--- config.mk ---
export PLATFORM = ihp-sg13g2
export DESIGN_NAME = pipeline_hazard_scheduler_flat
export DESIGN_NICKNAME = d
export VERILOG_FILES = /design/src/rtl/pipeline_hazard_scheduler_if.sv /design/src/rtl/pipeline_hazard_scheduler.sv /design/src/flat_wrapper.sv
export SDC_FILE = /design/constraint.sdc
export NUM_CORES = 1
export LEC_CHECK = 0
export ABC_AREA = 1
export BUFFER_PORTS_ARGS = -buffer_cell sg13g2_buf_1
export CAP_MARGIN = 10
export CORE_MARGIN = 20
export CORE_UTILIZATION = 55
export DETAILED_ROUTE_END_ITERATION = 16
export GPL_TIMING_DRIVEN = 0
export PLACE_DENSITY = 0.84
export SLEW_MARGIN = 20
export SYNTH_ARGS = -nofsm -noshare
export SYNTH_HDL_FRONTEND = slang
export SYNTH_SLANG_ARGS = --single-unit
--- constraint.sdc ---
create_clock -name clk -period 3.9 [get_ports clk]
set_clock_uncertainty 0.1 [all_clocks]
set_input_delay 0.195 -clock clk [delete_from_list [all_inputs] [get_ports clk]]
set_output_delay 0.195 -clock clk [all_outputs]
set_load 0.05 [all_outputs]
--- src/rtl/pipeline_hazard_scheduler_if.sv ---
// Bus between the pipeline datapath and the hazard scheduler.
// Inputs to the scheduler:
//   id_ex_memread, id_ex_rt, if_id_rs, if_id_rt   load-use detection
//   ex_branch_taken, id_jump                      redirect / squash
//   mdu_start, mdu_is_div, id_uses_hilo           MDU sequencing and HI/LO hazard
// Outputs from the scheduler:
//   pc_write, if_id_write, if_id_flush, id_ex_bubble    pipeline register controls
//   mdu_busy, mdu_done, mdu_overrun                     MDU status
//   stall_count                                         saturating stall counter
interface pipeline_hazard_scheduler_if;
    logic        id_ex_memread;
    logic [4:0]  id_ex_rt;
    logic [4:0]  if_id_rs;
    logic [4:0]  if_id_rt;
    logic        ex_branch_taken;
    logic        id_jump;
    logic        mdu_start;
    logic        mdu_is_div;
    logic        id_uses_hilo;
    logic        pc_write;
    logic        if_id_write;
    logic        if_id_flush;
    logic        id_ex_bubble;
    logic        mdu_busy;
    logic        mdu_done;
    logic        mdu_overrun;
    logic [15:0] stall_count;

    modport master (
        output id_ex_memread, id_ex_rt, if_id_rs, if_id_rt,
               ex_branch_taken, id_jump, mdu_start, mdu_is_div, id_uses_hilo,
        input  pc_write, if_id_write, if_id_flush, id_ex_bubble,
               mdu_busy, mdu_done, mdu_overrun, stall_count
    );

    modport slave (
        input  id_ex_memread, id_ex_rt, if_id_rs, if_id_rt,
               ex_branch_taken, id_jump, mdu_start, mdu_is_div, id_uses_hilo,
        output pc_write, if_id_write, if_id_flush, id_ex_bubble,
               mdu_busy, mdu_done, mdu_overrun, stall_count
    );
endinterface

--- src/rtl/pipeline_hazard_scheduler.sv ---
// Central stall/flush scheduler for the 5-stage MIPS pipeline.
// Combines load-use detection, EX branch redirect, ID jump squash and a
// multi-cycle MDU busy sequencer into PC / IF/ID / ID/EX controls, and keeps
// a saturating count of stall cycles.
// Ports:
//   clk    rising-edge clock
//   rst_n  asynchronous active-low reset
//   bus    pipeline_hazard_scheduler_if.slave (see interface file)
module pipeline_hazard_scheduler #(
    parameter int unsigned MULT_CYCLES = 4,
    parameter int unsigned DIV_CYCLES  = 32,
    parameter int unsigned CNT_W       = 6
) (
    input  logic                        clk,
    input  logic                        rst_n,
    pipeline_hazard_scheduler_if.slave  bus
);
    typedef enum logic {S_IDLE, S_BUSY} state_t;

    localparam logic [CNT_W-1:0] LP_MULT_LOAD = CNT_W'(MULT_CYCLES - 1);
    localparam logic [CNT_W-1:0] LP_DIV_LOAD  = CNT_W'(DIV_CYCLES - 1);

    state_t           r_state, w_state_nxt;
    logic [CNT_W-1:0] r_cnt, w_cnt_nxt;
    logic             r_done, w_done_nxt;
    logic             r_overrun, w_overrun_nxt;
    logic [15:0]      r_stall_count;

    logic w_load_use, w_hilo_hazard, w_busy;
    logic w_pc_write, w_if_id_write, w_if_id_flush, w_id_ex_bubble;

    assign w_busy        = (r_state == S_BUSY);
    assign w_load_use    = bus.id_ex_memread &
                           ((bus.id_ex_rt == bus.if_id_rs) | (bus.id_ex_rt == bus.if_id_rt));
    assign w_hilo_hazard = w_busy & bus.id_uses_hilo;

    // Branch wins over stalls: the instruction held in ID is wrong-path anyway.
    always_comb begin
        w_pc_write     = 1'b1;
        w_if_id_write  = 1'b1;
        w_if_id_flush  = 1'b0;
        w_id_ex_bubble = 1'b0;
        if (bus.ex_branch_taken) begin
            w_if_id_flush  = 1'b1;
            w_id_ex_bubble = 1'b1;
        end else if (w_hilo_hazard || w_load_use) begin
            w_pc_write     = 1'b0;
            w_if_id_write  = 1'b0;
            w_id_ex_bubble = 1'b1;
        end else if (bus.id_jump) begin
            w_if_id_flush  = 1'b1;
        end
    end

    // MDU sequencer next-state logic.
    always_comb begin
        w_state_nxt   = r_state;
        w_cnt_nxt     = r_cnt;
        w_done_nxt    = 1'b0;
        w_overrun_nxt = r_overrun;
        case (r_state)
            S_IDLE: begin
                if (bus.mdu_start) begin
                    w_state_nxt = S_BUSY;
                    w_cnt_nxt   = bus.mdu_is_div ? LP_DIV_LOAD : LP_MULT_LOAD;
                end
            end
            S_BUSY: begin
                if (bus.mdu_start) begin
                    w_overrun_nxt = 1'b1;
                end
                if (r_cnt == '0) begin
                    w_state_nxt = S_IDLE;
                    w_done_nxt  = 1'b1;
                end else begin
                    w_cnt_nxt = r_cnt - CNT_W'(1);
                end
            end
            default: w_state_nxt = S_IDLE;
        endcase
    end

    always_ff @(posedge clk or negedge rst_n) begin
        if (!rst_n) begin
            r_state       <= S_IDLE;
            r_cnt         <= '0;
            r_done        <= 1'b0;
            r_overrun     <= 1'b0;
            r_stall_count <= '0;
        end else begin
            r_state   <= w_state_nxt;
            r_cnt     <= w_cnt_nxt;
            r_done    <= w_done_nxt;
            r_overrun <= w_overrun_nxt;
            if (!w_pc_write && (r_stall_count != 16'hFFFF)) begin
                r_stall_count <= r_stall_count + 16'd1;
            end
        end
    end

    assign bus.pc_write     = w_pc_write;
    assign bus.if_id_write  = w_if_id_write;
    assign bus.if_id_flush  = w_if_id_flush;
    assign bus.id_ex_bubble = w_id_ex_bubble;
    assign bus.mdu_busy     = w_busy;
    assign bus.mdu_done     = r_done;
    assign bus.mdu_overrun  = r_overrun;
    assign bus.stall_count  = r_stall_count;
endmodule
--- src/flat_wrapper.sv ---
// flat-port wrapper written by rule: the top's interface ports become plain ports
module pipeline_hazard_scheduler_flat 
#(
    parameter int unsigned MULT_CYCLES = 4,
    parameter int unsigned DIV_CYCLES  = 32,
    parameter int unsigned CNT_W       = 6
)
  (clk, rst_n, bus_id_ex_memread, bus_id_ex_rt, bus_if_id_rs, bus_if_id_rt, bus_ex_branch_taken, bus_id_jump, bus_mdu_start, bus_mdu_is_div, bus_id_uses_hilo, bus_pc_write, bus_if_id_write, bus_if_id_flush, bus_id_ex_bubble, bus_mdu_busy, bus_mdu_done, bus_mdu_overrun, bus_stall_count);
  pipeline_hazard_scheduler_if bus_i ();
  input  logic clk;
  input  logic rst_n;
  input wire logic [$bits(bus_i.id_ex_memread)-1:0] bus_id_ex_memread;
  input wire logic [$bits(bus_i.id_ex_rt)-1:0] bus_id_ex_rt;
  input wire logic [$bits(bus_i.if_id_rs)-1:0] bus_if_id_rs;
  input wire logic [$bits(bus_i.if_id_rt)-1:0] bus_if_id_rt;
  input wire logic [$bits(bus_i.ex_branch_taken)-1:0] bus_ex_branch_taken;
  input wire logic [$bits(bus_i.id_jump)-1:0] bus_id_jump;
  input wire logic [$bits(bus_i.mdu_start)-1:0] bus_mdu_start;
  input wire logic [$bits(bus_i.mdu_is_div)-1:0] bus_mdu_is_div;
  input wire logic [$bits(bus_i.id_uses_hilo)-1:0] bus_id_uses_hilo;
  output wire logic [$bits(bus_i.pc_write)-1:0] bus_pc_write;
  output wire logic [$bits(bus_i.if_id_write)-1:0] bus_if_id_write;
  output wire logic [$bits(bus_i.if_id_flush)-1:0] bus_if_id_flush;
  output wire logic [$bits(bus_i.id_ex_bubble)-1:0] bus_id_ex_bubble;
  output wire logic [$bits(bus_i.mdu_busy)-1:0] bus_mdu_busy;
  output wire logic [$bits(bus_i.mdu_done)-1:0] bus_mdu_done;
  output wire logic [$bits(bus_i.mdu_overrun)-1:0] bus_mdu_overrun;
  output wire logic [$bits(bus_i.stall_count)-1:0] bus_stall_count;
  assign bus_i.id_ex_memread = bus_id_ex_memread;
  assign bus_i.id_ex_rt = bus_id_ex_rt;
  assign bus_i.if_id_rs = bus_if_id_rs;
  assign bus_i.if_id_rt = bus_if_id_rt;
  assign bus_i.ex_branch_taken = bus_ex_branch_taken;
  assign bus_i.id_jump = bus_id_jump;
  assign bus_i.mdu_start = bus_mdu_start;
  assign bus_i.mdu_is_div = bus_mdu_is_div;
  assign bus_i.id_uses_hilo = bus_id_uses_hilo;
  assign bus_pc_write = bus_i.pc_write;
  assign bus_if_id_write = bus_i.if_id_write;
  assign bus_if_id_flush = bus_i.if_id_flush;
  assign bus_id_ex_bubble = bus_i.id_ex_bubble;
  assign bus_mdu_busy = bus_i.mdu_busy;
  assign bus_mdu_done = bus_i.mdu_done;
  assign bus_mdu_overrun = bus_i.mdu_overrun;
  assign bus_stall_count = bus_i.stall_count;
  pipeline_hazard_scheduler #(.MULT_CYCLES(MULT_CYCLES), .DIV_CYCLES(DIV_CYCLES), .CNT_W(CNT_W)) u_core (.clk(clk), .rst_n(rst_n), .bus(bus_i));
endmodule
* Yosys cells after proc, flatten, opt, wreduce, memory -nomap -nowiden
Cells that the tools add are included.
Operators by class: reduce and logical (&&, ||, !) cells 6, bitwise logic cells 4, eq/ne operators 5, muxes and demuxes 16, add/sub/neg operators 2
Operator list (count):
- 16-bit by 1-bit adder with 16-bit output, second input constant | 1
- 16-bit != test, second input constant | 1
- 6-bit two-way mux | 2
- 6-bit one-hot mux with 2 select lines | 1
- 1-bit two-way mux | 11
- 5-bit equality test | 2
- 6-bit logical NOT | 1
- 6-bit by 1-bit subtractor with 6-bit output, second input constant | 1
- 5-bit two-way mux | 1
- 2-bit != test, second input constant | 2
- 2-bit AND reduction | 2
- 1-bit AND | 2
- 1-bit one-hot mux with 2 select lines | 1
- 1-bit logical AND | 1
- 1-bit logical NOT | 1
- 1-bit logical OR | 1
- 1-bit NOT | 1
- 1-bit OR | 1
Storage, ports and cells: word-level logic and storage cells 38, register bits 25, input port bits 23, output and inout port bits 23

* Longest topological paths before layout
depth after elaboration 8, depth in mapped cells 12, depth with buffers taken out 11

* Worst setup path after synthesis
Ideal clock, no wire load.
path kind reg2reg, from register u_core.r_stall_count[1] (netlist: u_core.bus.stall_count[1]), to register u_core.r_stall_count[4] (netlist: u_core.bus.stall_count[4]), period minus slack after synthesis 1.892 ns, stages on the path, launching flop included 13, required time 3.681 ns, setup time 0.119 ns, arrival time 1.673 ns, path slack 2.008 ns, path buffers 2, cell sequence dfrbpq_1 nand2_2 nor3_2 nand4_1 nor3_2 nand3_1 nor3_2 nand3_1 buf_4 nand2_2 buf_8 nand2_2 nand2_2
On the way: longest elaborated chain between the ends 2, elaborated cells on any way between the ends 3, classes of those cells 1 x add/sub; 1 x eq/ne; 1 x reduce/logical
RTL lines:
- from (decl) | RTL line pipeline_hazard_scheduler.sv:27 | logic [15:0] r_stall_count;
- from (signal assigned) | RTL line pipeline_hazard_scheduler.sv:96 | r_stall_count <= r_stall_count + 16'd1;
- branches (longest 2 deep; another with 16-bit by 1-bit adder with 16-bit output)
Several ways; the timed one is not identified. A chain may end at the register's enable or synchronous reset.

* Final worst setup path
from register u_core.r_stall_count[1] (netlist: u_core.bus.stall_count[1]), to register u_core.r_stall_count[10] (netlist: u_core.bus.stall_count[10])
Same word-level chain as after synthesis.

==> flow_metrics.env <==
export IMPL_outcome="completed"
export IMPL_place_area_sq_um=3074
export IMPL_slew_violations=0
export IMPL_startpoint_type="register"
export IMPL_reg2reg_slack_ns=1.73
export IMPL_max_cap_violations=0
export IMPL_cts_made_buffers=5
export IMPL_synth_top_area_cell="dfrbpq_1"
export IMPL_power_switching_uw=226.1
export IMPL_syn_to_final_growth_pct=17.93
export IMPL_taps=0
export IMPL_ys_ff_latch=25
export IMPL_layout_common_cells="57 x buf_1, 25 x dfrbpq_1, 23 x inv_1, 23 x nand2_1, 22 x nand2_2"
export IMPL_fin_crit_sh=0.5575
export IMPL_setup_tns_ns=0
export IMPL_swShare=0.2906
export IMPL_grt_total_usage=0.05922
export IMPL_diodes=0
export IMPL_h_tree_depth=2
export IMPL_fp_dieW_um=109.8
export IMPL_powerDensity_nw_per_um2=246.0
export IMPL_fill_cells=234
export IMPL_hold_viol_final=0
export IMPL_cts_hold_buf=0
export IMPL_io_pins=46
export IMPL_fin_area_sq_um=3163
export IMPL_setup_viol=0
export IMPL_synth_warnings=1
export IMPL_drc=0
export IMPL_cts_sinks=25
export IMPL_cts_setup_buffers=0
export IMPL_p_int_uw=551.9
export IMPL_clk_pin_slew_ns=0.05
export IMPL_dpl_hpwl_um=4025
export IMPL_cts_resized=0
export IMPL_layout_nets=263
export IMPL_cts_tree="done"
export IMPL_wl_um=4859
export IMPL_ys_top_cells_by_area="dfrbpq_1 46%, nand2_2 8.9%, xnor2_1 6.5%"
export IMPL_worst_path_max_fanout=8
export IMPL_drv_fanout=0
export IMPL_num_rows=17
export IMPL_portBuffers=45
export IMPL_critPathKind="reg -> reg"
export IMPL_cp_required_ns=3.88
export IMPL_seq_power_share=0.585
export IMPL_synth_area_sq_um=2682
export IMPL_power_frac_comb=0.281
export IMPL_antenna_left=0
export IMPL_finalHoldWorstSlack_ns=0.09919
export IMPL_rsz0062_at_grt="false"
export IMPL_grt_max_degree=9
export IMPL_arrival_ns=2.15
export IMPL_crit_path_end_kind="register"
export IMPL_core_area_sq_um=4473
export IMPL_overflow=0
export IMPL_maxSlewHeadroom=0.8851
export IMPL_mostFrequentLayoutCell="buf_1"
export IMPL_peakVddDrop_mv=2.999
export IMPL_fin_crit_ns=2.174
export IMPL_ys_types=21
export IMPL_cts_buffer_depth=2
export IMPL_drt_iter0_drc=58
export IMPL_vias_per_cell=5.249
export IMPL_drive_gt1_frac=0.1411
export IMPL_die_area_sq_um=12060
export IMPL_grt_pass1_wl_um=7948
export IMPL_drtPass1Iterations=4
export IMPL_wl_per_cell_um=20.16
export IMPL_leakage_nw=93.28
export IMPL_avgSynthCellArea_sq_um=14.98
export IMPL_synth_fp_nets=202
export IMPL_initial_core_util=0.5996
export IMPL_die_y_um=109.8
export IMPL_fmaxAchievable_mhz=459.9
export IMPL_vias=1265
export IMPL_ctsRootBufferMaster="buf_4"
export IMPL_synth_top_area_share=0.4567
export IMPL_antenna_found_initial=0
export IMPL_tightest_slew_ns=0.2881
export IMPL_clkPwrFrac=0.134
export IMPL_globalplace_congestion=0.5150
export IMPL_clk_latency_ns=0.19
export IMPL_min_path_type="in -> reg"
export IMPL_yosysSeqAreaShare=0.4567
export IMPL_grt_pass1_vias=1272
export IMPL_synthCells=179
-- registers in the layout, summed over array words and instances (netlist names) --
register and cells:
u_core.bus.mdu_done 1, u_core.bus.mdu_busy 1, u_core.r_cnt 6, u_core.bus.mdu_overrun 1, u_core.bus.stall_count 16
-- cells by family after synthesis --
kind of cell	Yosys count	share of synthesized area
AO/OA/AOI/OAI	16	0.05614
AND/OR/NAND/NOR	93	0.3187
XOR/XNOR	18	0.09743
buffers and inverters	27	0.07104
flip-flops	25	0.4567
-- worst max-delay path: stages, from the launching register on --
cell,delay (ns)
dfrbpq_1,0.24
nand2_2,0.11
nor3_2,0.16
nand4_1,0.24
nor3_2,0.18
nand3_1,0.20
nor3_2,0.14
nand3_1,0.10
buf_4,0.11
nand2_2,0.05
buf_8,0.08
buf_1,0.22
nand2_2,0.09
nand2_2,0.03
-- through the flow --
stage,utilization,std cells,power (mW),setup slack [ns]
floorplan,-,179,0.6224,2.008
global placement,0.6726,224,0.6672,2.016
detailed placement,0.6872,233,0.6795,1.742
CTS,0.7071,241,0.7828,1.727
global route,0.7071,241,0.8187,1.502
finish,0.7071,241,0.7781,1.726
-- power by group through the flow --
stage | Sequential, mW | Clock (mW) | Combinational (mW)
after floorplan | 0.499 | 0 | 0.123
after global placement | 0.458 | 0 | 0.209
after detailed placement | 0.460 | 0 | 0.219
after CTS | 0.456 | 0.108 | 0.220
after global routing | 0.460 | 0.117 | 0.241
final | 0.455 | 0.104 | 0.218
-- area by class of cell --
type                    instances  area, sq um  share of cell area
plain buffers                   6        74.39             0.02352
clock buffers                   5        72.58             0.02295
clock inverters                 3        16.33            0.005164
inverters                      21        116.1             0.03672
multi-input cells             127         1266              0.4005
flip-flops and latches         25         1225              0.3873
repair buffers                 54        391.9              0.1239
-- synthesized netlist by cell type --
library cell  count
nand2_1          23
nand4_1           4
nor2b_1           7
nand3b_1          1
a22oi_1           1
nor3_2            3
a21o_1            1
buf_8             1
nand2_2          22
buf_4             2
inv_1            20
xnor2_1          12
nor3_1            3
nand3_1          19
inv_2             1
buf_1             3
xor2_1            6
a21oi_1           7
o21ai_1           7
dfrbpq_1         25
nor2_1           11
-- routing by layer --
layer / GRT usage / wire (um)
Metal3: 0.08804 / 1970
Metal2: 0.1580 / 2823
Metal5: 0 / 0
Metal4: 0 / 65
-- final timing paths --
path / start / endpoint / cells past startpoint
worst min register to register: u_core.bus.mdu_overrun / u_core.bus.mdu_overrun / 1
max in group asynchronous: rst_n / u_core.bus.stall_count[0] / 3
worst max-delay path: u_core.bus.stall_count[1] / u_core.bus.stall_count[10] / 13
worst min-delay path: bus_mdu_start / u_core.bus.mdu_overrun / 2
min in group asynchronous: rst_n / u_core.r_cnt[1] / 3
worst max register to register: u_core.bus.stall_count[1] / u_core.bus.stall_count[10] / 13
Power figures use the tool's default switching activity.
